This design was run with modified .lib files in place of the original ASAP7 PDK's. Gate delays, capacitances and power were changed (see the excerpt below), so these are not the results of the original ASAP7. The PDK's .lef, .gds and wire RC files are unchanged.

File: src/rtl/csr_access_ctrl_if.sv
// Bus bundle between decode, the machine-CSR register block, the regfile write port and trap control.
// master = the access controller, slave = everything around it.
interface csr_access_ctrl_if #(
    parameter int DATA_WIDTH     = 32,
    parameter int INSTR_WIDTH    = 32,
    parameter int CSR_ADDR_WIDTH = 12
) ();
    logic                      instr_valid;
    logic [INSTR_WIDTH-1:0]    instr;
    logic [DATA_WIDTH-1:0]     rs1_data;
    logic                      instr_ready;
    logic                      flush;
    logic [CSR_ADDR_WIDTH-1:0] csr_addr;
    logic [INSTR_WIDTH-1:0]    instr_dec;
    logic                      mcsr_rd;
    logic                      mcsr_wr;
    logic                      valid_mcsr_rd;
    logic                      valid_mcsr_wr;
    logic                      mcsr_set;
    logic                      mcsr_clr;
    logic [DATA_WIDTH-1:0]     write_data;
    logic [DATA_WIDTH-1:0]     read_data;
    logic                      csr_illegal_access;
    logic                      wb_valid;
    logic [4:0]                wb_rd_idx;
    logic [DATA_WIDTH-1:0]     wb_data;
    logic                      wb_ready;
    logic                      csr_exc_valid;
    logic [INSTR_WIDTH-1:0]    csr_exc_instr;

    modport master (
        input  instr_valid, instr, rs1_data, flush, read_data, csr_illegal_access, wb_ready,
        output instr_ready, csr_addr, instr_dec, mcsr_rd, mcsr_wr, valid_mcsr_rd, valid_mcsr_wr,
               mcsr_set, mcsr_clr, write_data, wb_valid, wb_rd_idx, wb_data,
               csr_exc_valid, csr_exc_instr
    );

    modport slave (
        output instr_valid, instr, rs1_data, flush, read_data, csr_illegal_access, wb_ready,
        input  instr_ready, csr_addr, instr_dec, mcsr_rd, mcsr_wr, valid_mcsr_rd, valid_mcsr_wr,
               mcsr_set, mcsr_clr, write_data, wb_valid, wb_rd_idx, wb_data,
               csr_exc_valid, csr_exc_instr
    );
endinterface

File: src/rtl/csr_access_ctrl.sv
// Machine-CSR access initiator: takes one decoded CSR instruction at a time, performs the
// read/modify access on the CSR block, then writes back the old value or raises an exception.
module csr_access_ctrl #(
    parameter int DATA_WIDTH     = 32,
    parameter int INSTR_WIDTH    = 32,
    parameter int CSR_ADDR_WIDTH = 12
) (
    input logic           cpu_clk,
    input logic           cpu_rst,
    csr_access_ctrl_if.master bus
);

    typedef enum logic [2:0] {
        IDLE   = 3'd0,
        CHECK  = 3'd1,
        ACCESS = 3'd2,
        WB     = 3'd3,
        EXC    = 3'd4
    } state_t;

    localparam logic [6:0] OPC_SYSTEM = 7'b1110011;

    state_t                 state_reg, state_next;
    logic [INSTR_WIDTH-1:0] instr_reg;
    logic [DATA_WIDTH-1:0]  operand_reg;
    logic [DATA_WIDTH-1:0]  wb_data_reg;

    // Decode of the instruction currently offered by decode
    logic [2:0] in_funct3;
    logic       in_is_csr;
    logic       accept;

    assign in_funct3 = bus.instr[14:12];
    assign in_is_csr = (bus.instr[6:0] == OPC_SYSTEM) &&
                       (in_funct3 != 3'b000) && (in_funct3 != 3'b100);
    assign accept    = (state_reg == IDLE) && bus.instr_valid;

    // Decode of the held instruction
    logic [2:0] h_funct3;
    logic [4:0] h_rd;
    logic [4:0] h_rs1;
    logic       h_is_rw;
    logic       acc_rd;
    logic       acc_wr;

    assign h_funct3 = instr_reg[14:12];
    assign h_rd     = instr_reg[11:7];
    assign h_rs1    = instr_reg[19:15];
    assign h_is_rw  = (h_funct3[1:0] == 2'b01);
    // RW skips the read when rd is x0; RS/RC skip the write when rs1/uimm is zero
    assign acc_rd   = h_is_rw ? (h_rd != 5'd0) : 1'b1;
    assign acc_wr   = h_is_rw ? 1'b1 : (h_rs1 != 5'd0);

    logic                      instr_ready_next;
    logic [CSR_ADDR_WIDTH-1:0] csr_addr_next;
    logic [INSTR_WIDTH-1:0]    instr_dec_next;
    logic                      mcsr_rd_next;
    logic                      mcsr_wr_next;
    logic                      valid_rd_next;
    logic                      valid_wr_next;
    logic                      mcsr_set_next;
    logic                      mcsr_clr_next;
    logic [DATA_WIDTH-1:0]     write_data_next;
    logic                      wb_valid_next;
    logic [4:0]                wb_rd_idx_next;
    logic [DATA_WIDTH-1:0]     wb_data_next;
    logic                      exc_valid_next;
    logic [INSTR_WIDTH-1:0]    exc_instr_next;

    always_ff @(posedge cpu_clk) begin
        if (cpu_rst) begin
            state_reg   <= IDLE;
            instr_reg   <= '0;
            operand_reg <= '0;
            wb_data_reg <= '0;
        end else begin
            state_reg <= state_next;
            if (accept && in_is_csr) begin
                instr_reg   <= bus.instr;
                operand_reg <= in_funct3[2] ? {{(DATA_WIDTH-5){1'b0}}, bus.instr[19:15]}
                                            : bus.rs1_data;
            end
            if (state_reg == ACCESS)
                wb_data_reg <= bus.read_data;
        end
    end

    always_comb begin
        state_next       = state_reg;
        instr_ready_next = 1'b0;
        csr_addr_next    = '0;
        instr_dec_next   = '0;
        mcsr_rd_next     = 1'b0;
        mcsr_wr_next     = 1'b0;
        valid_rd_next    = 1'b0;
        valid_wr_next    = 1'b0;
        mcsr_set_next    = 1'b0;
        mcsr_clr_next    = 1'b0;
        write_data_next  = '0;
        wb_valid_next    = 1'b0;
        wb_rd_idx_next   = '0;
        wb_data_next     = '0;
        exc_valid_next   = 1'b0;
        exc_instr_next   = '0;

        if ((state_reg == CHECK) || (state_reg == ACCESS)) begin
            csr_addr_next   = instr_reg[31:20];
            instr_dec_next  = instr_reg;
            mcsr_rd_next    = acc_rd;
            mcsr_wr_next    = acc_wr;
            mcsr_set_next   = (h_funct3[1:0] == 2'b10);
            mcsr_clr_next   = (h_funct3[1:0] == 2'b11);
            write_data_next = operand_reg;
        end

        case (state_reg)
            IDLE: begin
                instr_ready_next = 1'b1;
                // Non-CSR encodings are consumed without any effect
                if (bus.instr_valid && in_is_csr)
                    state_next = CHECK;
            end
            CHECK: begin
                if (bus.flush)
                    state_next = IDLE;
                else if (bus.csr_illegal_access)
                    state_next = EXC;
                else
                    state_next = ACCESS;
            end
            ACCESS: begin
                valid_rd_next = acc_rd;
                valid_wr_next = acc_wr;
                state_next    = (acc_rd && (h_rd != 5'd0)) ? WB : IDLE;
            end
            WB: begin
                wb_valid_next  = 1'b1;
                wb_rd_idx_next = h_rd;
                wb_data_next   = wb_data_reg;
                if (bus.wb_ready)
                    state_next = IDLE;
            end
            EXC: begin
                exc_valid_next = 1'b1;
                exc_instr_next = instr_reg;
                state_next     = IDLE;
            end
            default: state_next = IDLE;
        endcase
    end

    assign bus.instr_ready   = instr_ready_next;
    assign bus.csr_addr      = csr_addr_next;
    assign bus.instr_dec     = instr_dec_next;
    assign bus.mcsr_rd       = mcsr_rd_next;
    assign bus.mcsr_wr       = mcsr_wr_next;
    assign bus.valid_mcsr_rd = valid_rd_next;
    assign bus.valid_mcsr_wr = valid_wr_next;
    assign bus.mcsr_set      = mcsr_set_next;
    assign bus.mcsr_clr      = mcsr_clr_next;
    assign bus.write_data    = write_data_next;
    assign bus.wb_valid      = wb_valid_next;
    assign bus.wb_rd_idx     = wb_rd_idx_next;
    assign bus.wb_data       = wb_data_next;
    assign bus.csr_exc_valid = exc_valid_next;
    assign bus.csr_exc_instr = exc_instr_next;

endmodule

File: src/flat_wrapper.sv
// flat-port wrapper written by rule: the top's interface ports become plain ports
module csr_access_ctrl_flat 
#(
    parameter int DATA_WIDTH     = 32,
    parameter int INSTR_WIDTH    = 32,
    parameter int CSR_ADDR_WIDTH = 12
)
  (cpu_clk, cpu_rst, bus_instr_valid, bus_instr, bus_rs1_data, bus_flush, bus_read_data, bus_csr_illegal_access, bus_wb_ready, bus_instr_ready, bus_csr_addr, bus_instr_dec, bus_mcsr_rd, bus_mcsr_wr, bus_valid_mcsr_rd, bus_valid_mcsr_wr, bus_mcsr_set, bus_mcsr_clr, bus_write_data, bus_wb_valid, bus_wb_rd_idx, bus_wb_data, bus_csr_exc_valid, bus_csr_exc_instr);
  csr_access_ctrl_if #(.DATA_WIDTH(DATA_WIDTH), .INSTR_WIDTH(INSTR_WIDTH), .CSR_ADDR_WIDTH(CSR_ADDR_WIDTH)) bus_i ();
  input logic cpu_clk;
  input logic cpu_rst;
  input wire logic [$bits(bus_i.instr_valid)-1:0] bus_instr_valid;
  input wire logic [$bits(bus_i.instr)-1:0] bus_instr;
  input wire logic [$bits(bus_i.rs1_data)-1:0] bus_rs1_data;
  input wire logic [$bits(bus_i.flush)-1:0] bus_flush;
  input wire logic [$bits(bus_i.read_data)-1:0] bus_read_data;
  input wire logic [$bits(bus_i.csr_illegal_access)-1:0] bus_csr_illegal_access;
  input wire logic [$bits(bus_i.wb_ready)-1:0] bus_wb_ready;
  output wire logic [$bits(bus_i.instr_ready)-1:0] bus_instr_ready;
  output wire logic [$bits(bus_i.csr_addr)-1:0] bus_csr_addr;
  output wire logic [$bits(bus_i.instr_dec)-1:0] bus_instr_dec;
  output wire logic [$bits(bus_i.mcsr_rd)-1:0] bus_mcsr_rd;
  output wire logic [$bits(bus_i.mcsr_wr)-1:0] bus_mcsr_wr;
  output wire logic [$bits(bus_i.valid_mcsr_rd)-1:0] bus_valid_mcsr_rd;
  output wire logic [$bits(bus_i.valid_mcsr_wr)-1:0] bus_valid_mcsr_wr;
  output wire logic [$bits(bus_i.mcsr_set)-1:0] bus_mcsr_set;
  output wire logic [$bits(bus_i.mcsr_clr)-1:0] bus_mcsr_clr;
  output wire logic [$bits(bus_i.write_data)-1:0] bus_write_data;
  output wire logic [$bits(bus_i.wb_valid)-1:0] bus_wb_valid;
  output wire logic [$bits(bus_i.wb_rd_idx)-1:0] bus_wb_rd_idx;
  output wire logic [$bits(bus_i.wb_data)-1:0] bus_wb_data;
  output wire logic [$bits(bus_i.csr_exc_valid)-1:0] bus_csr_exc_valid;
  output wire logic [$bits(bus_i.csr_exc_instr)-1:0] bus_csr_exc_instr;
  assign bus_i.instr_valid = bus_instr_valid;
  assign bus_i.instr = bus_instr;
  assign bus_i.rs1_data = bus_rs1_data;
  assign bus_i.flush = bus_flush;
  assign bus_i.read_data = bus_read_data;
  assign bus_i.csr_illegal_access = bus_csr_illegal_access;
  assign bus_i.wb_ready = bus_wb_ready;
  assign bus_instr_ready = bus_i.instr_ready;
  assign bus_csr_addr = bus_i.csr_addr;
  assign bus_instr_dec = bus_i.instr_dec;
  assign bus_mcsr_rd = bus_i.mcsr_rd;
  assign bus_mcsr_wr = bus_i.mcsr_wr;
  assign bus_valid_mcsr_rd = bus_i.valid_mcsr_rd;
  assign bus_valid_mcsr_wr = bus_i.valid_mcsr_wr;
  assign bus_mcsr_set = bus_i.mcsr_set;
  assign bus_mcsr_clr = bus_i.mcsr_clr;
  assign bus_write_data = bus_i.write_data;
  assign bus_wb_valid = bus_i.wb_valid;
  assign bus_wb_rd_idx = bus_i.wb_rd_idx;
  assign bus_wb_data = bus_i.wb_data;
  assign bus_csr_exc_valid = bus_i.csr_exc_valid;
  assign bus_csr_exc_instr = bus_i.csr_exc_instr;
  csr_access_ctrl #(.DATA_WIDTH(DATA_WIDTH), .INSTR_WIDTH(INSTR_WIDTH), .CSR_ADDR_WIDTH(CSR_ADDR_WIDTH)) u_core (.cpu_clk(cpu_clk), .cpu_rst(cpu_rst), .bus(bus_i));
endmodule
File: config.mk
export PLATFORM = asap7
export DESIGN_NAME = csr_access_ctrl_flat
export DESIGN_NICKNAME = d
export VERILOG_FILES = /design/src/rtl/csr_access_ctrl_if.sv /design/src/rtl/csr_access_ctrl.sv /design/src/flat_wrapper.sv
export SDC_FILE = /design/constraint.sdc
export NUM_CORES = 1
export LEC_CHECK = 0
export BC_NLDM_LIB_FILES = /design/modified/asap7sc7p5t_AO_RVT_FF_nldm_211120.lib /design/modified/asap7sc7p5t_INVBUF_RVT_FF_nldm_220122.lib /design/modified/asap7sc7p5t_OA_RVT_FF_nldm_211120.lib /design/modified/asap7sc7p5t_SIMPLE_RVT_FF_nldm_211120.lib /design/modified/asap7sc7p5t_SEQ_RVT_FF_nldm_220123.lib
export BUFFER_PORTS_ARGS = -buffer_cell BUFx4_ASAP7_75t_R
export CAP_MARGIN = 20
export CELL_PAD_IN_SITES_DETAIL_PLACEMENT = 0
export CELL_PAD_IN_SITES_GLOBAL_PLACEMENT = 1
export CORE_MARGIN = 1
export CORE_UTILIZATION = 40
export CORNER = BC
export CTS_CLUSTER_DIAMETER = 5
export CTS_CLUSTER_SIZE = 10
export DETAILED_ROUTE_END_ITERATION = 8
export GPL_TIMING_DRIVEN = 0
export MAX_ROUTING_LAYER = M5
export PLACE_DENSITY = 0.84
export SYNTH_ARGS = -nofsm -noshare
export SYNTH_HDL_FRONTEND = slang
export SYNTH_SLANG_ARGS = --single-unit
File: constraint.sdc
# times in ps, capacitances in fF
create_clock -name cpu_clk -period 280 [get_ports cpu_clk]
set_input_delay 56 -clock cpu_clk [delete_from_list [all_inputs] [get_ports cpu_clk]]
set_output_delay 56 -clock cpu_clk [all_outputs]
set_load 5 [all_outputs]
File: asap7_excerpts/config.mk
# Excerpt of asap7/config.mk
# A value set with ?= is a default, which the design's own settings replace.
export DONT_USE_CELLS          = *x1p*_ASAP7* *xp*_ASAP7*
export DONT_USE_CELLS          += SDF* ICG*
export MIN_ROUTING_LAYER       ?= M2
export MIN_CLK_ROUTING_LAYER   ?= M4
export MAX_ROUTING_LAYER       ?= M7
File: asap7_excerpts/tech.lef
# Excerpt of asap7/lef/asap7_tech_1x_201209.lef
LAYER M2
  TYPE ROUTING ;
  DIRECTION HORIZONTAL ;
  WIDTH 0.018 ;
  PITCH 0.045 0.036 ;
END M2
LAYER M3
  TYPE ROUTING ;
  DIRECTION VERTICAL ;
  PITCH 0.036 ;
  WIDTH 0.018 ;
END M3
LAYER M4
  TYPE ROUTING ;
  DIRECTION HORIZONTAL ;
  PITCH 0.048 ;
  WIDTH 0.024 ;
END M4
LAYER M5
  TYPE ROUTING ;
  DIRECTION VERTICAL ;
  PITCH 0.048 ;
  WIDTH 0.024 ;
END M5
LAYER M6
  TYPE ROUTING ;
  DIRECTION HORIZONTAL ;
  PITCH 0.064 ;
  WIDTH 0.032 ;
END M6
LAYER M7
  TYPE ROUTING ;
  DIRECTION VERTICAL ;
  PITCH 0.064 ;
  WIDTH 0.032 ;
  TYPE ROUTING ;
  DIRECTION VERTICAL ;
END M7
# Excerpt of asap7/lef/asap7sc7p5t_28_R_1x_220121a.lef
SITE asap7sc7p5t
  CLASS CORE ;
  SIZE 0.054 BY 0.270 ;
END asap7sc7p5t
File: asap7_excerpts/setRC.tcl
# Excerpt of asap7/setRC.tcl
# kohm/um and fF/um, for estimates until the routed wires are extracted.
set_layer_rc -layer M2 -resistance 4.62311E-02 -capacitance 1.84542E-01
set_layer_rc -layer M3 -resistance 3.63251E-02 -capacitance 1.53955E-01
set_layer_rc -layer M4 -resistance 2.03083E-02 -capacitance 1.89434E-01
set_layer_rc -layer M5 -resistance 1.93005E-02 -capacitance 1.71593E-01
set_layer_rc -layer M6 -resistance 1.18619E-02 -capacitance 1.76146E-01
set_layer_rc -layer M7 -resistance 1.25311E-02 -capacitance 1.47030E-01
set_wire_rc -signal -resistance 3.23151E-02 -capacitance 1.73323E-01
set_wire_rc -clock -resistance 5.13971E-02 -capacitance 1.44549E-01
File: asap7_excerpts/modified/cells.lib
/* modified .lib (not the original values) */
/* Excerpt of the modified library that the flow read. It holds, for a selection of cell families,
   the type with the most total area after synthesis of run 1. It also covers part of the worst
   setup path after layout of run 1. Some of that path's arcs have their delay table, with only the
   index points near the path's slews and loads. Further tables are examples, with their first few
   index points only. All files have the units and conditions of the first. Other cells, attributes
   and tables are omitted. */
/* /design/modified/asap7sc7p5t_AO_RVT_FF_nldm_211120.lib (modified) */
library (asap7sc7p5t_AO_RVT_FF_nldm_211120) {
  delay_model : table_lookup;
  capacitive_load_unit (1,ff);
  leakage_power_unit : "1pW";
  time_unit : "1ps";
  voltage_unit : "1V";
  input_threshold_pct_fall : 50;
  input_threshold_pct_rise : 50;
  nom_voltage : 0.77;
  output_threshold_pct_fall : 50;
  output_threshold_pct_rise : 50;
  slew_lower_threshold_pct_fall : 10;
  slew_lower_threshold_pct_rise : 10;
  slew_upper_threshold_pct_fall : 90;
  slew_upper_threshold_pct_rise : 90;
  lu_table_template (delay_template_7x7_x1) {
    variable_1 : input_net_transition;
    variable_2 : total_output_net_capacitance;
  }
  cell (AO21x1_ASAP7_75t_R) {
    area : 0.08748;
    leakage_power () {
      value : 150.088;
    }
    pin (Y) {
      direction : output;
      function : "(A1 * A2) + (B)";
      max_capacitance : 46.08;
      timing () {
        related_pin : "A1";
        timing_sense : positive_unate;
        timing_type : combinational;
        cell_rise (delay_template_7x7_x1) {
          index_1 ("5, 10, 20");
          index_2 ("0.72, 1.44, 2.88");
          values ( \
            "9.59829, 11.369, 14.5405", \
            "10.2817, 12.0553, 15.2226", \
            "11.4133, 13.2193, 16.4203" \
          );
        }
      }
    }
    pin (A1) {
      direction : input;
      capacitance : 0.638608;
    }
    pin (A2) {
      direction : input;
      capacitance : 0.653198;
    }
    pin (B) {
      direction : input;
      capacitance : 0.653497;
    }
  }
}
/* /design/modified/asap7sc7p5t_INVBUF_RVT_FF_nldm_220122.lib (modified) */
library (asap7sc7p5t_INVBUF_RVT_FF_nldm_211120) {
  lu_table_template (delay_template_7x7_x1) {
    variable_1 : input_net_transition;
    variable_2 : total_output_net_capacitance;
  }
  power_lut_template (power_template_7x7_x1) {
    variable_1 : input_transition_time;
    variable_2 : total_output_net_capacitance;
  }
  cell (BUFx2_ASAP7_75t_R) {
    area : 0.0729;
    leakage_power () {
      value : 107.853;
    }
    pin (Y) {
      direction : output;
      function : "A";
      max_capacitance : 92.16;
      timing () {
        related_pin : "A";
        timing_sense : positive_unate;
        timing_type : combinational;
        cell_rise (delay_template_7x7_x1) {
          index_1 ("10, 20");
          index_2 ("1.44, 2.88");
          values ( \
            "7.04375, 8.17413", \
            "8.38277, 9.5061" \
          );
        }
        cell_fall (delay_template_7x7_x1) {
          index_1 ("10, 20, 40");
          index_2 ("11.52, 23.04");
          values ( \
            "13.7059, 20.308", \
            "15.2223, 21.8208", \
            "17.7232, 24.33" \
          );
        }
      }
      internal_power () {
        related_pin : "A";
        rise_power (power_template_7x7_x1) {
          index_1 ("5, 10");
          index_2 ("1.44, 2.88, 5.76");
          values ( \
            "0.351479, 0.367519, 0.384543", \
            "0.340958, 0.354925, 0.371132" \
          );
        }
      }
    }
    pin (A) {
      direction : input;
      capacitance : 0.490486;
    }
  }
  cell (BUFx4_ASAP7_75t_R) {
    area : 0.10206;
    pin (Y) {
      direction : output;
      function : "A";
      max_capacitance : 184.32;
      timing () {
        related_pin : "A";
        timing_sense : positive_unate;
        timing_type : combinational;
        cell_rise (delay_template_7x7_x1) {
          index_1 ("5, 10, 20");
          index_2 ("2.88, 5.76, 11.52");
          values ( \
            "8.79148, 10.0985, 12.3025", \
            "9.55152, 10.8898, 13.1138", \
            "11.0786, 12.3747, 14.5725" \
          );
        }
      }
    }
    pin (A) {
      direction : input;
      capacitance : 0.494671;
    }
  }
  cell (INVx1_ASAP7_75t_R) {
    area : 0.04374;
    leakage_power () {
      value : 39.4656;
    }
    pin (Y) {
      direction : output;
      function : "!A";
      max_capacitance : 46.08;
      timing () {
        related_pin : "A";
        timing_sense : negative_unate;
        timing_type : combinational;
        cell_rise (delay_template_7x7_x1) {
          index_1 ("5, 10");
          index_2 ("0.72, 1.44, 2.88");
          values ( \
            "3.39772, 4.68966, 7.21948", \
            "4.36463, 5.78979, 8.30821" \
          );
        }
      }
    }
    pin (A) {
      direction : input;
      capacitance : 0.622182;
    }
  }
}
/* /design/modified/asap7sc7p5t_OA_RVT_FF_nldm_211120.lib (modified) */
library (asap7sc7p5t_OA_RVT_FF_nldm_211120) {
  lu_table_template (delay_template_7x7_x1) {
    variable_1 : input_net_transition;
    variable_2 : total_output_net_capacitance;
  }
  cell (OA211x2_ASAP7_75t_R) {
    area : 0.11664;
    leakage_power () {
      value : 169.2;
    }
    pin (Y) {
      direction : output;
      function : "(A1 * B * C) + (A2 * B * C)";
      max_capacitance : 92.16;
      timing () {
        related_pin : "A1";
        timing_sense : positive_unate;
        timing_type : combinational;
        cell_rise (delay_template_7x7_x1) {
          index_1 ("5, 10");
          index_2 ("1.44, 2.88");
          values ( \
            "11.4218, 13.1237", \
            "12.2594, 13.9048" \
          );
        }
      }
    }
    pin (A1) {
      direction : input;
      capacitance : 0.508696;
    }
    pin (A2) {
      direction : input;
      capacitance : 0.536194;
    }
    pin (B) {
      direction : input;
      capacitance : 0.410796;
    }
    pin (C) {
      direction : input;
      capacitance : 0.420425;
    }
  }
}
/* /design/modified/asap7sc7p5t_SIMPLE_RVT_FF_nldm_211120.lib (modified) */
library (asap7sc7p5t_SIMPLE_RVT_FF_nldm_250407) {
  lu_table_template (delay_template_7x7) {
    variable_1 : input_net_transition;
    variable_2 : total_output_net_capacitance;
  }
  power_lut_template (power_template_7x7) {
    variable_1 : input_transition_time;
    variable_2 : total_output_net_capacitance;
  }
  cell (AND5x1_ASAP7_75t_R) {
    area : 0.11664;
    cell_leakage_power : 90.4653;
    leakage_power () {
      value : 90.4653;
    }
    pin (Y) {
      direction : output;
      function : "(A * B * C * D * E)";
      max_capacitance : 368.64;
      timing () {
        related_pin : "A";
        timing_sense : positive_unate;
        timing_type : combinational;
        cell_rise (delay_template_7x7) {
          index_1 ("5, 10");
          index_2 ("5.76, 11.52");
          values ( \
            "25.148, 35.5044", \
            "25.8966, 36.2457" \
          );
        }
      }
    }
    pin (A) {
      direction : input;
      capacitance : 0.656306;
    }
    pin (B) {
      direction : input;
      capacitance : 0.604405;
    }
    pin (C) {
      direction : input;
      capacitance : 0.602766;
    }
    pin (D) {
      direction : input;
      capacitance : 0.602393;
    }
    pin (E) {
      direction : input;
      capacitance : 0.65007;
    }
  }
  cell (NAND2x1_ASAP7_75t_R) {
    area : 0.08748;
    cell_leakage_power : 134.362;
    leakage_power () {
      value : 134.362;
    }
    pin (Y) {
      direction : output;
      function : "(!A) + (!B)";
      max_capacitance : 46.08;
      timing () {
        related_pin : "B";
        timing_sense : negative_unate;
        timing_type : combinational;
        cell_fall (delay_template_7x7) {
          index_1 ("10, 20, 40");
          index_2 ("5.76, 11.52, 23.04");
          values ( \
            "8.6266, 14.5577, 26.3626", \
            "10.1874, 16.1212, 27.9426", \
            "12.938, 19.2761, 31.1087" \
          );
        }
      }
    }
    pin (A) {
      direction : input;
      capacitance : 1.11135;
    }
    pin (B) {
      direction : input;
      capacitance : 1.11297;
    }
  }
  cell (NOR2x1_ASAP7_75t_R) {
    area : 0.08748;
    cell_leakage_power : 61.4697;
    leakage_power () {
      value : 61.4697;
    }
    pin (Y) {
      direction : output;
      function : "(!A * !B)";
      max_capacitance : 46.08;
      timing () {
        related_pin : "B";
        timing_sense : negative_unate;
        timing_type : combinational;
        cell_rise (delay_template_7x7) {
          index_1 ("5, 10, 20, 40");
          index_2 ("1.44, 2.88");
          values ( \
            "6.90378, 10.1965", \
            "8.20419, 11.5238", \
            "10.3552, 14.2405", \
            "13.142, 18.2153" \
          );
        }
      }
      internal_power () {
        related_pin : "B";
        rise_power (power_template_7x7) {
          index_1 ("5, 10, 20");
          index_2 ("0.72, 1.44");
          values ( \
            "0.588605, 0.602207", \
            "0.573481, 0.584762", \
            "0.570809, 0.576532" \
          );
        }
      }
    }
    pin (A) {
      direction : input;
      capacitance : 0.980496;
    }
    pin (B) {
      direction : input;
      capacitance : 0.993771;
    }
  }
  cell (OR3x1_ASAP7_75t_R) {
    area : 0.08748;
    cell_leakage_power : 148.526;
    leakage_power () {
      value : 148.526;
    }
    pin (Y) {
      direction : output;
      function : "(A) + (B) + (C)";
      max_capacitance : 46.08;
      timing () {
        related_pin : "A";
        timing_sense : positive_unate;
        timing_type : combinational;
        cell_rise (delay_template_7x7) {
          index_1 ("5, 10, 20");
          index_2 ("0.72, 1.44, 2.88");
          values ( \
            "8.18813, 9.8942, 13.092", \
            "9.3416, 11.0498, 14.2537", \
            "10.9172, 12.65, 15.8977" \
          );
        }
      }
    }
    pin (A) {
      direction : input;
      capacitance : 0.529493;
    }
    pin (B) {
      direction : input;
      capacitance : 0.496681;
    }
    pin (C) {
      direction : input;
      capacitance : 0.523477;
    }
  }
  cell (XOR2x2_ASAP7_75t_R) {
    area : 0.16038;
    cell_leakage_power : 276.01;
    leakage_power () {
      value : 276.01;
    }
    pin (Y) {
      direction : output;
      function : "(A * !B) + (!A * B)";
      max_capacitance : 92.16;
      timing () {
        related_pin : "B";
        timing_sense : non_unate;
        timing_type : combinational;
        cell_rise (delay_template_7x7) {
          index_1 ("10, 20, 40, 80");
          index_2 ("2.88, 5.76");
          values ( \
            "19.8926, 23.0657", \
            "21.9927, 25.1674", \
            "25.1289, 28.2995", \
            "29.7151, 32.8917" \
          );
        }
      }
    }
    pin (A) {
      direction : input;
      capacitance : 1.0257;
    }
    pin (B) {
      direction : input;
      capacitance : 1.11419;
    }
  }
}
/* /design/modified/asap7sc7p5t_SEQ_RVT_FF_nldm_220123.lib (modified) */
library (asap7sc7p5t_SEQ_RVT_FF_nldm_220123) {
  lu_table_template (delay_template_7x7) {
    variable_1 : input_net_transition;
    variable_2 : total_output_net_capacitance;
  }
  power_lut_template (passive_power_template_7x1) {
    variable_1 : input_transition_time;
  }
  cell (DFFHQNx1_ASAP7_75t_R) {
    area : 0.2916;
    leakage_power () {
      value : 299.889;
    }
    pin (QN) {
      direction : output;
      function : "IQN";
      max_capacitance : 46.08;
      timing () {
        related_pin : "CLK";
        timing_sense : non_unate;
        timing_type : rising_edge;
        cell_rise (delay_template_7x7) {
          index_1 ("5, 10, 20");
          index_2 ("2.88, 5.76");
          values ( \
            "28.497, 34.6052", \
            "29.5284, 35.6502", \
            "31.2694, 37.3785" \
          );
        }
      }
    }
    pin (CLK) {
      direction : input;
      capacitance : 0.459369;
      internal_power () {
        when : "(!D * !QN)";
        fall_power (passive_power_template_7x1) {
          index_1 ("5, 10");
          values ( \
            "1.1533, 1.14399" \
          );
        }
      }
    }
    pin (D) {
      direction : input;
      capacitance : 0.546788;
    }
    ff (IQN,IQNN) {
      clocked_on : "CLK";
      next_state : "!D";
    }
  }
}
The following results are with the modified .lib, not the original.
=== Cells and area after synthesis of run 1, for the excerpt's cell types ===
{| class="wikitable"
|+ Instances and area
! cell type !! count !! area of all instances (sq um)
|-
| DFFHQNx1 || 99 || 28.868
|-
| NOR2x1 || 187 || 16.359
|-
| BUFx2 || 69 || 5.030
|-
| AO21x1 || 52 || 4.549
|-
| OA211x2 || 33 || 3.849
|-
| AND5x1 || 30 || 3.499
|-
| NAND2x1 || 34 || 2.974
|-
| INVx1 || 16 || 0.700
|-
| OR3x1 || 3 || 0.262
|-
| XOR2x2 || 1 || 0.160
|-
| other types (14) || 115 || 11.431
|-
| all cells || 639 || 77.682
|}

=== Cell delays on the worst setup path of the routed design of run 1 ===
With extracted wires. A load is pins plus wire; the timer also models wire resistance, so a delay can differ from the table's value at that load.

* Path kind: register to output
* Launch clock arrival: 22.3 ps

{| class="wikitable"
|+ Arcs
! cell type !! arc !! edges !! wire delay to the input (ps) !! input slew (ps) !! output load (fF) !! arc delay (ps)
|-
| DFFHQNx1 || CLK to QN || rise to rise || 0.0 || 10.1 || 4.84 || 33.5
|-
| XOR2x2 || B to Y || rise to rise || 0.6 || 25.9 || 5.73 || 25.9
|-
| NAND2x1 || B to Y || rise to fall || 0.4 || 15.7 || 6.20 || 9.7
|-
| BUFx2 || A to Y || fall to fall || 0.4 || 16.8 || 12.06 || 13.8
|-
| NOR2x1 || B to Y || fall to rise || 0.7 || 18.1 || 1.70 || 10.5
|-
| BUFx2 || A to Y || rise to rise || 0.3 || 14.0 || 0.53 || 6.9
|-
| BUFx4 || A to Y || rise to rise || 0.0 || 2.5 || 5.35 || 9.2
|}

* Arrival: 135.0 ps
* Data required time: 224.0 ps
* Slack: 89.0 ps

The following results are with the modified .lib, not the original.
==> impl_metrics.csv, run 1 <==
group,metric,value,unit
critical_path,crit_top_cell,"BUFx2",
floorplan,core-area,191.1,um2
global_route,grt_max_degree,16,
run,cap_violations,0,
global_route,grt_pass1_wl,3287,um
floorplan,start_util,0.4065,
synth,synth_area,77.68,um2
finish,final_nets,1006,
clocking,clock_latency,22,ps
finish,multi_input_area,41.39,um2
timing,clock_skew,1.561,ps
timing,max_slew_margin,0.9052,
timing,maxSlewViolCount,0,
floorplan,row_count,51,
placed_design,dp_cells,995,
critical_path,required,224,ps
floorplan,die_area,253.9,um2
clocking,clock-root-buffer,"BUFx4",
routing,wl_per_cell,2.148,um
critical_path,max_stage_delay,33,ps
timing,worstMarginPinSlew,30.35,ps
power_and_ir_drop,p_per_area,12160,nW/um2
finish,nFillCells,1066,
timing,min_period,191.0,ps
routing,num_vias,6762,
routing,totalWireLength,2172,um
clocking,path_clk_slew,10,ps
synth,ys.flop_type,"DFFHQNx1",
placed_design,hpwl,1774,um
power_and_ir_drop,power_leakage,0.1111,uW
synth,synth-seq-cells,99,
placed_design,numPortBuffers,254,
timing,finalSetupViolations,0,
placed_design,gp_congestion,0.6278,
timing,rsz0062_at_grt,"no",
critical_path,startpoint,"u_core.state_reg[1]$_SDFFE_PP0P_",
finish,syn2layout_area_growth,39.21,%
critical_path,cp_slowest_cell,"DFFHQNx1",
routing,route.detailed.drc,0,
critical_path,crit_path_end_kind,"output port",
critical_path,critPathMaxFanout,10,
clocking,ctsHoldBuffers,0,
finish,drive_gt1_frac,0.4532,
routing,ant_nets,0,
clocking,numCtsBuffers,9,
finish,fin_cells,1011,
finish,final_area,108.1,um2
timing,finalSetupTns,0,ps
timing,max_freq,5237,MHz
critical_path,r2r_start,"u_core.state_reg[0]$_SDFFE_PP0P_",
synth,yosysUniqueCellTypes,24,
routing,initialDrtViolationCount,91,
outcome,status,"finished, final reports clean",
power_and_ir_drop,ir_drop,4006,uV
floorplan,io_pins,256,
placed_design,placed_area,106.6,um2
synth,yosys-top-cells-area,"DFFHQNx1, NOR2x1, BUFx2",
synth,synthCells,639,
global_route,grt.overflow.total,0,
timing,period_share,0.6820,
clocking,post-cts-setup-buffers,0,
critical_path,critical_path_class,"reg -> out",
min_path,hp-start,"u_core.instr_reg[4]$_SDFFE_PP0P_",
clocking,cts_resized,0,
synth,synth_nets,741,
clocking,htreeDepth,3,
critical_path,start_kind,"flop",
routing,drt-pass1-iter-count,4,
clocking,cts_tree,"done",
synth,avgSynthCellArea,0.1216,um2
critical_path,cp_cell_sequence,"XOR2x2, NAND2x1, BUFx2, NOR2x1, BUFx2, BUFx4",
synth,yosys_warnings,1,
floorplan,die_y,15.94,um
finish,diodes,0,
min_path,worstHoldPathType,"reg -> reg",
critical_path,cp.arrival,135,ps
timing,hold_viol,0,
clocking,cts_buffer_depth,2,
finish,register_area,28.87,um2
synth,yosysTopAreaCell,"DFFHQNx1",
global_route,grt_pass1_vias,6571,
synth,synth_top_area_frac,0.3716,
synth,ys_seq_area_frac,0.3716,
global_route,grt_use_total,0.1328,
floorplan,die_w,15.94,um
synth,synthArstFlopShare,0,
routing,via_per_inst,6.688,
clocking,cts_sinks,99,
[power breakdown]
group	internal [uW]	switching [uW]
Clock	174	166
Sequential	848	0.721
Combinational	86.8	40.7
Total	1110	207
[worst max-delay path, delay by kind of cell, from the launching register on]
family	cells	cell delay (ps)
DFF	1	33
buffers and inverters	3	30
xor gates and xnor gates	1	26
and+or+nand+nor	2	20
[layout make-up]
type / count / share of cell area
inverters: 16 / 0.006472
repair buffers: 254 / 0.2397
well taps: 102 / 0.02750
multi-input cells: 439 / 0.3828
flip-flops and latches: 99 / 0.2670
clock inverters: 3 / 0.002427
plain buffers: 85 / 0.06215
clock buffers: 13 / 0.01200
[synthesized netlist by cell type, types with 2 or more instances]
cell type / n
NOR2x1: 187
DFFHQNx1: 99
BUFx2: 69
AO21x1: 52
AND3x1: 36
NAND2x1: 34
OA211x2: 33
AND4x1: 32
AND5x1: 30
INVx1: 16
BUFx3: 12
AO21x2: 10
AND2x2: 8
AOI21x1: 5
OA21x2: 3
OR3x1: 3
AND4x2: 2
BUFx4f: 2
[metrics by stage]
stage / setup WS (ps) / hold slack [ps] / total power [uW] / util
global route: 81.94 / 28.73 / 1335 / 0.5659
floorplan: 118.8 / 26.43 / 918.4 / -
CTS: 87.66 / 27.79 / 1319 / 0.5659
finish: 89.04 / 27.45 / 1315 / 0.5659
global placement: 114.0 / 27.35 / 999.7 / 0.5577
detailed placement: 113.6 / 27.67 / 1000 / 0.5577
[metal layers]
| metal | vias to the layer above | part of all wire | routed length [um] | GRT usage |
|---|---|---|---|---|
| M5 | 0 | 0.052 | 112 | 0.03277 |
| M2 | 3476 | 0.40 | 869 | 0.2380 |
| M7 | - | 0 | 0 | - |
| M4 | 122 | 0.11 | 246 | 0.03866 |
| M3 | 477 | 0.43 | 943 | 0.1910 |
| M1 | 2687 | - | - | - |
| M6 | 0 | 0 | 0 | - |
[cell usage in the layout (no fill, tap or decap), types with 4 or more instances in the layout]
cell type / n
NAND2x1: 34
OA211x2: 33
DFFHQNx1: 99
BUFx3: 12
BUFx4: 263
AND5x1: 30
AND2x2: 8
AO21x2: 10
AO21x1: 52
AND3x1: 36
INVx1: 16
AND4x1: 32
BUFx2: 71
NOR2x1: 187
BUFx4f: 4
AOI21x1: 5
[logic make-up after synthesis]
group,share of synthesized area
buffers and inverters,0.09553
flip-flops,0.3716
XOR/XNOR,0.002065
AND/OR/NAND/NOR,0.3940
AO/OA/AOI/OAI,0.1368
[path summary, 6_finish.rpt]
kind / depth (start not counted) / slack [ps] / to
max: 6 / 89 / bus_instr_dec[31]
min: 1 / 27 / u_core.instr_reg[4]$_SDFFE_PP0P_
max reg2reg: 7 / 171 / u_core.wb_data_reg[29]$_SDFFE_PP0P_
min reg2reg: 1 / 27 / u_core.instr_reg[4]$_SDFFE_PP0P_
Note: power is estimated with default switching activity, not from simulation.
==> run 2, diff against run 1 <==
--- a/config.mk
+++ b/config.mk
@@ -11,14 +11,14 @@
 export CELL_PAD_IN_SITES_DETAIL_PLACEMENT = 0
 export CELL_PAD_IN_SITES_GLOBAL_PLACEMENT = 1
 export CORE_MARGIN = 1
-export CORE_UTILIZATION = 40
+export CORE_UTILIZATION = 33
 export CORNER = BC
 export CTS_CLUSTER_DIAMETER = 5
 export CTS_CLUSTER_SIZE = 10
 export DETAILED_ROUTE_END_ITERATION = 8
 export GPL_TIMING_DRIVEN = 0
 export MAX_ROUTING_LAYER = M5
-export PLACE_DENSITY = 0.84
+export PLACE_DENSITY = 0.74
 export SYNTH_ARGS = -nofsm -noshare
 export SYNTH_HDL_FRONTEND = slang
 export SYNTH_SLANG_ARGS = --single-unit
==> constraint.sdc (replaced) <==
# times in ps, capacitances in fF
create_clock -name cpu_clk -period 170 [get_ports cpu_clk]
set_input_delay 34 -clock cpu_clk [delete_from_list [all_inputs] [get_ports cpu_clk]]
set_output_delay 34 -clock cpu_clk [all_outputs]
set_load 5 [all_outputs]
The following results are with the modified .lib, not the original.
==> run 2 against run 1 <==
Sequential cell count is the same. Core utilization decreased by 9.5 points. Cell count is 1.5% higher. Via count down 0.58%. Sequential power rose by 64%. Combinational power rose by 65%. Cell area is 0.67% higher. Largest power group unchanged.
==> impl_metrics.csv, run 2 (synthesized netlist as in run 1, its figures left out) <==
group,metric,value,unit
clocking,cts_buffer_depth,2,
finish,final_util,0.4712,
global_route,grt-busiest-layer,"M2",
global_route,grt_pass1_wl,3454,um
timing,maxSlewViolCount,0,
global_route,grt_use_total,0.1175,
global_route,grt_max_degree,17,
clocking,path_clk_slew,12,ps
global_route,grt.overflow.total,0,
timing,rsz0062_at_grt,"no",
clocking,cts_tree,"done",
power_and_ir_drop,power_frac_clock,0.253,
placed_design,dp_cells,1005,
power_and_ir_drop,p_int,1782,uW
floorplan,core-area,231.1,um2
finish,final_nets,1011,
routing,ant_nets,0,
timing,min_period,163.4,ps
finish,diodes,0,
power_and_ir_drop,p_seq_frac,0.649,
clocking,clock_latency,23,ps
placed_design,gp_congestion,0.5763,
finish,drive_gt1_frac,0.4584,
critical_path,start_kind,"flop",
critical_path,critPathMaxFanout,10,
power_and_ir_drop,power_leakage,0.1121,uW
floorplan,die_y,17.34,um
timing,worstMarginPinSlew,31.89,ps
floorplan,die_w,17.34,um
global_route,grt_pass1_vias,6237,
timing,fin_hold_ws,17.74,ps
routing,totalWireLength,2311,um
routing,drt-pass1-iter-count,4,
routing,wl_per_cell,2.252,um
clocking,ctsHoldBuffers,0,
routing,via_per_inst,6.553,
global_route,use_m2,0.2197,
floorplan,io_pins,256,
power_and_ir_drop,p_switching,367.2,uW
timing,max_slew_margin,0.9003,
timing,period_share,0.9614,
power_and_ir_drop,share_comb_of_total_power,0.098,
clocking,htreeDepth,3,
finish,final_common_cell,"BUFx4",
power_and_ir_drop,sw_frac_of_total,0.1708,
run,cap_violations,0,
timing,hold_viol,0,
timing,clock_skew,2.126,ps
outcome,status,"finished, final reports clean",
power_and_ir_drop,ir_drop,5377,uV
critical_path,required,136,ps
placed_design,place_ws,24.46,ps
finish,register_area,28.88,um2
timing,max_freq,6119,MHz
routing,route.detailed.drc,0,
timing,finalSetupViolations,0,
placed_design,numPortBuffers,254,
finish,fin_cells,1026,
min_path,worstHoldPathType,"in -> reg",
finish,nFillCells,1299,
global_route,m3_usage,0.1565,
clocking,cts_sinks,99,
clocking,numCtsBuffers,9,
global_route,use_m4,0.04346,
floorplan,die_area,300.7,um2
finish,syn2layout_area_growth,40.15,%
critical_path,crit_path_end_kind,"output port",
routing,num_vias,6723,
routing,initialDrtViolationCount,136,
timing,finalSetupTns,0,ps
power_and_ir_drop,p_per_area,19740,nW/um2
finish,mostFrequentLayoutCells,"BUFx4, NOR2x1, DFFHQNx1, BUFx2, AO21x1",
floorplan,row_count,56,
clocking,clock-root-buffer,"BUFx4",
timing,fin_ws,6.568,ps
critical_path,cp.arrival,129,ps
critical_path,critical_path_class,"reg -> out",
finish,multi_input_area,41.45,um2
placed_design,hpwl,1825,um
floorplan,start_util,0.3362,
==> run 2: worst max-delay path: stages, from the launching register on <==
cell and delay [ps]:
DFFHQNx2 32, BUFx3 8, OR3x1 16, BUFx2 7, BUFx2 12, BUFx2 12, NOR2x1 7, BUFx4 10
==> run 2: layout make-up <==
cell class                      instances  area share
Buffer                                 85     0.06174
Clock buffer                           10    0.009107
Clock inverter                          6    0.004553
Inverter                               16    0.006428
Multi-Input combinational cell        439      0.3807
Sequential cell                        99      0.2653
Tap cell                              112     0.03000
Timing Repair Buffer                  259      0.2421
==> run 2: power groups by stage <==
stage,Combinational [uW],Clock [uW],Sequential [uW]
after detailed placement,211,0,1440
after global placement,211,0,1440
after CTS,211,546,1400
after floorplan,75.4,0,1440
after global routing,217,573,1390
final,211,544,1390
==> run 2: worst paths after layout <==
kind / cells past startpoint / end / from / slack, ps
worst max-delay path: 7 / bus_valid_mcsr_rd / u_core.state_reg[1]$_SDFFE_PP0P_ / 7
worst min-delay path: 2 / u_core.state_reg[2]$_SDFFE_PP0P_ / bus_csr_illegal_access / 18
worst max register to register: 7 / u_core.wb_data_reg[26]$_SDFFE_PP0P_ / u_core.state_reg[1]$_SDFFE_PP0P_ / 61
worst min register to register: 1 / u_core.instr_reg[1]$_SDFFE_PP0P_ / u_core.instr_reg[1]$_SDFFE_PP0P_ / 27
==> run 2: metal layers <==
metal	up-vias	wire [um]
M7	-	0
M6	0	0
M5	0	99
M4	121	250
M3	435	962
M2	3470	999
M1	2697	-
==> run 2: timing repair <==
action                     in CTS  in global routing
gates resized for setup         2                  0
pin swaps                       1                  1
setup endpoints to repair       3                  6
setup buffers                   1                  4
==> run 2: stage by stage <==
step	total power (uW)	instance area, um2
2_1_floorplan	1513	77.68
3_3_place_gp	1648	106.9
3_5_place_dp	1648	106.9
4_1_cts	2154	108.5
5_1_grt	2183	108.9
6_report	2149	108.9
==> run 3, diff against run 2 <==
--- a/config.mk
+++ b/config.mk
@@ -5,13 +5,14 @@
 export SDC_FILE = /design/constraint.sdc
 export NUM_CORES = 1
 export LEC_CHECK = 0
+export ABC_AREA = 1
 export BC_NLDM_LIB_FILES = /design/modified/asap7sc7p5t_AO_RVT_FF_nldm_211120.lib /design/modified/asap7sc7p5t_INVBUF_RVT_FF_nldm_220122.lib /design/modified/asap7sc7p5t_OA_RVT_FF_nldm_211120.lib /design/modified/asap7sc7p5t_SIMPLE_RVT_FF_nldm_211120.lib /design/modified/asap7sc7p5t_SEQ_RVT_FF_nldm_220123.lib
 export BUFFER_PORTS_ARGS = -buffer_cell BUFx4_ASAP7_75t_R
 export CAP_MARGIN = 20
 export CELL_PAD_IN_SITES_DETAIL_PLACEMENT = 0
 export CELL_PAD_IN_SITES_GLOBAL_PLACEMENT = 1
 export CORE_MARGIN = 1
-export CORE_UTILIZATION = 33
+export CORE_UTILIZATION = 34
 export CORNER = BC
 export CTS_CLUSTER_DIAMETER = 5
 export CTS_CLUSTER_SIZE = 10
The following results are with the modified .lib, not the original.
==> run 3 against run 2 <==
Setup slack better by 0.054 ps. Power rose by 3.3%. Clock skew down 0.48 ps. Sequential cell count is the same. Global-route usage shrank 1.1 points. Critical path type unchanged. Critical endpoint is now bus_instr_dec[29]. Highest routed layer unchanged.
==> impl_metrics.csv, run 3 <==
group,metric,value,unit
outcome,status,"finished, final reports clean",
finish,drive_gt1_frac,0.3979,
finish,syn2layout_area_growth,35.33,%
critical_path,critical-path-top-delay-family,"buffers and inverters",
synth,ys_seq_area_frac,0.3229,
synth,synthCells,797,
timing,rsz0062_at_grt,"no",
finish,mostFrequentLayoutCells,"BUFx4, INVx1, NAND2x1, DFFHQNx1, NOR2x1",
critical_path,cp_cell_sequence,"INVx1, AND3x1, INVx3, NAND2x2, BUFx3, BUFx3, AND2x2, BUFx2, BUFx4",
finish,final_nets,1165,
synth,synth_nets,899,
routing,ant_nets,0,
synth,synthArstFlopShare,0,
critical_path,reg2reg_to,"u_core.instr_reg[4]$_SDFFE_PP0P_",
critical_path,max_stage_delay,25,ps
synth,synth_common_cells,"INVx1, NAND2x1, DFFHQNx1",
timing,finalSetupViolations,0,
critical_path,ff2ff_path_depth,10,
clocking,ctsHoldBuffers,0,
power_and_ir_drop,power_leakage,0.1273,uW
synth,synth_area,89.39,um2
critical_path,start_kind,"flop",
timing,clock_skew,1.647,ps
timing,worstMarginPinSlew,38.32,ps
timing,maxSlewViolCount,0,
timing,period_share,0.9610,
synth,ys.flop_type,"DFFHQNx1",
critical_path,required,136,ps
finish,final_common_cell,"BUFx4",
placed_design,numPortBuffers,253,
routing,wl_m2,959,um
clocking,clock_latency,23,ps
synth,yosys-top-cells-area,"DFFHQNx1, NAND2x1, NAND3x1",
clocking,cts_sinks,99,
timing,max_freq,6121,MHz
global_route,grt.overflow.total,0,
routing,routed-wl-m4,195,um
routing,route.detailed.drc,0,
floorplan,row_count,59,
timing,max_slew_margin,0.8802,
finish,final_util,0.4703,
routing,initialDrtViolationCount,95,
synth,yosys_warnings,1,
placed_design,hpwl,1831,um
min_path,hold_end,"u_core.instr_reg[17]$_SDFFE_PP0P_",
routing,drt-pass1-iter-count,3,
synth,yosysUniqueCellTypes,20,
synth,synth_most_common_cell,"INVx1",
timing,min_period,163.4,ps
placed_design,gp_congestion,0.5860,
critical_path,cp_slowest_cell,"DFFHQNx1",
synth,synth-seq-cells,99,
global_route,grt_pass1_wl,3381,um
min_path,hp-start,"bus_instr[17]",
critical_path,cp.arrival,129,ps
floorplan,die_area,331.8,um2
routing,wl_per_cell,1.907,um
clocking,htreeDepth,3,
critical_path,crit_path_end_kind,"output port",
finish,diodes,0,
routing,via_per_inst,5.688,
clocking,cts_tree,"done",
timing,finalSetupTns,0,ps
clocking,cts_buffer_depth,2,
timing,hold_viol,0,
clocking,clock-root-buffer,"BUFx4",
min_path,worstHoldPathType,"in -> reg",
critical_path,r2r_start,"u_core.state_reg[0]$_SDFFE_PP0P_",
global_route,grt_use_total,0.1067,
floorplan,core-area,257.2,um2
global_route,grt_pass1_vias,6592,
routing,wl_m3,939,um
critical_path,critical_path_class,"reg -> out",
critical_path,critPathMaxFanout,10,
critical_path,crit_top_cell,"BUFx3",
floorplan,die_y,18.21,um
global_route,grt_max_degree,19,
clocking,path_clk_slew,15,ps
synth,synth_top_area_frac,0.3229,
synth,avgSynthCellArea,0.1122,um2
routing,totalWireLength,2262,um
critical_path,startpoint,"u_core.state_reg[0]$_SDFFE_PP0P_",
run,cap_violations,0,
floorplan,start_util,0.3475,
synth,yosysTopAreaCell,"DFFHQNx1",
floorplan,die_w,18.21,um
floorplan,io_pins,256,
critical_path,cp.buffers_inverters,6,
power_and_ir_drop,ir_drop,6477,uV
min_path,min_path_cells,3,
clocking,numCtsBuffers,9,
critical_path,r2r_slack,60,ps
routing,num_vias,6746,
power_and_ir_drop,p_per_area,18360,nW/um2
[run 3: cell types whose count changed in the layout (fill, tap and decap cells not counted), sizes merged, moves of 39 or more]
cell,delta
INV,+164
OAI21,+57
AND2,+39
AO21,-62
NAND3,+56
NOR2,-121
NAND2,+122
[run 3: worst min-delay path: cells and delay by family]
| family | cells | cell delay [ps] |
|---|---|---|
| buffers and inverters | 1 | 8 |
| AOI/OAI and AO/OA | 1 | 4 |
| and+or+nand+nor | 1 | 4 |
[run 3: worst max-delay path by stage]
| stage | endpoint | cells past startpoint |
|---|---|---|
| global route | bus_instr_dec[29] | 9 |
| CTS | bus_instr_dec[29] | 9 |
| global placement | bus_instr_dec[29] | 9 |
| detailed placement | bus_instr_dec[29] | 9 |
| floorplan | bus_instr_dec[20] | 8 |
| finish | bus_instr_dec[29] | 9 |
[run 3: area by class of cell]
class                      count  area (um2)
sequential                    99       28.87
clock inverter                 6       1.094
multi-input combinational    451       47.44
inverter                     182       8.077
clock buffer                  10       1.035
timing repair buffer         255       26.00
tap                          118       3.441
buffer                        65       5.016
fill                        1502       136.2
[run 3: cell families (layout without fill, tap and decap cells)]
family                 Yosys count  count (layout)  share of synthesized area
AO/OA/AOI/OAI                  121             121                     0.1579
AND/OR/NAND/NOR                330             330                     0.3729
buffers and inverters          247             518                     0.1463
flip-flops                      99              99                     0.3229
[run 3: metal layers]
layer	vias to the layer above	GRT usage	share of wire
M7	-	-	0
M6	0	-	0
M2	3360	0.1931	0.42
M1	2891	-	-
M5	0	0.03498	0.074
M3	353	0.1481	0.42
M4	142	0.02798	0.086
[run 3: metrics by stage]
step | cell area, um2 | power [uW] | hold slack, ps | instances | worst slack, ps
after CTS | 121.0 | 2234 | 16.63 | 1186 | 5.172
after global placement | 118.7 | 1670 | 26.37 | 1168 | 16.22
after detailed placement | 118.7 | 1671 | 26.72 | 1168 | 16.02
final | 121.0 | 2221 | 17.55 | 1186 | 6.622
after global routing | 121.0 | 2264 | 16.48 | 1186 | 0.1520
after floorplan | 89.39 | 1532 | 25.98 | 797 | 27.72
[run 3: repair_timing]
action                                  CTS  global route
resized for setup                         1             0
setup buffers                             2             0
endpoints found under the setup margin   31             0
[run 3: report_power, final]
part           total, uW  switching (uW)  internal [uW]
logic                230            83.3            146
clock network        596             322            274
registers           1400            1.54           1390
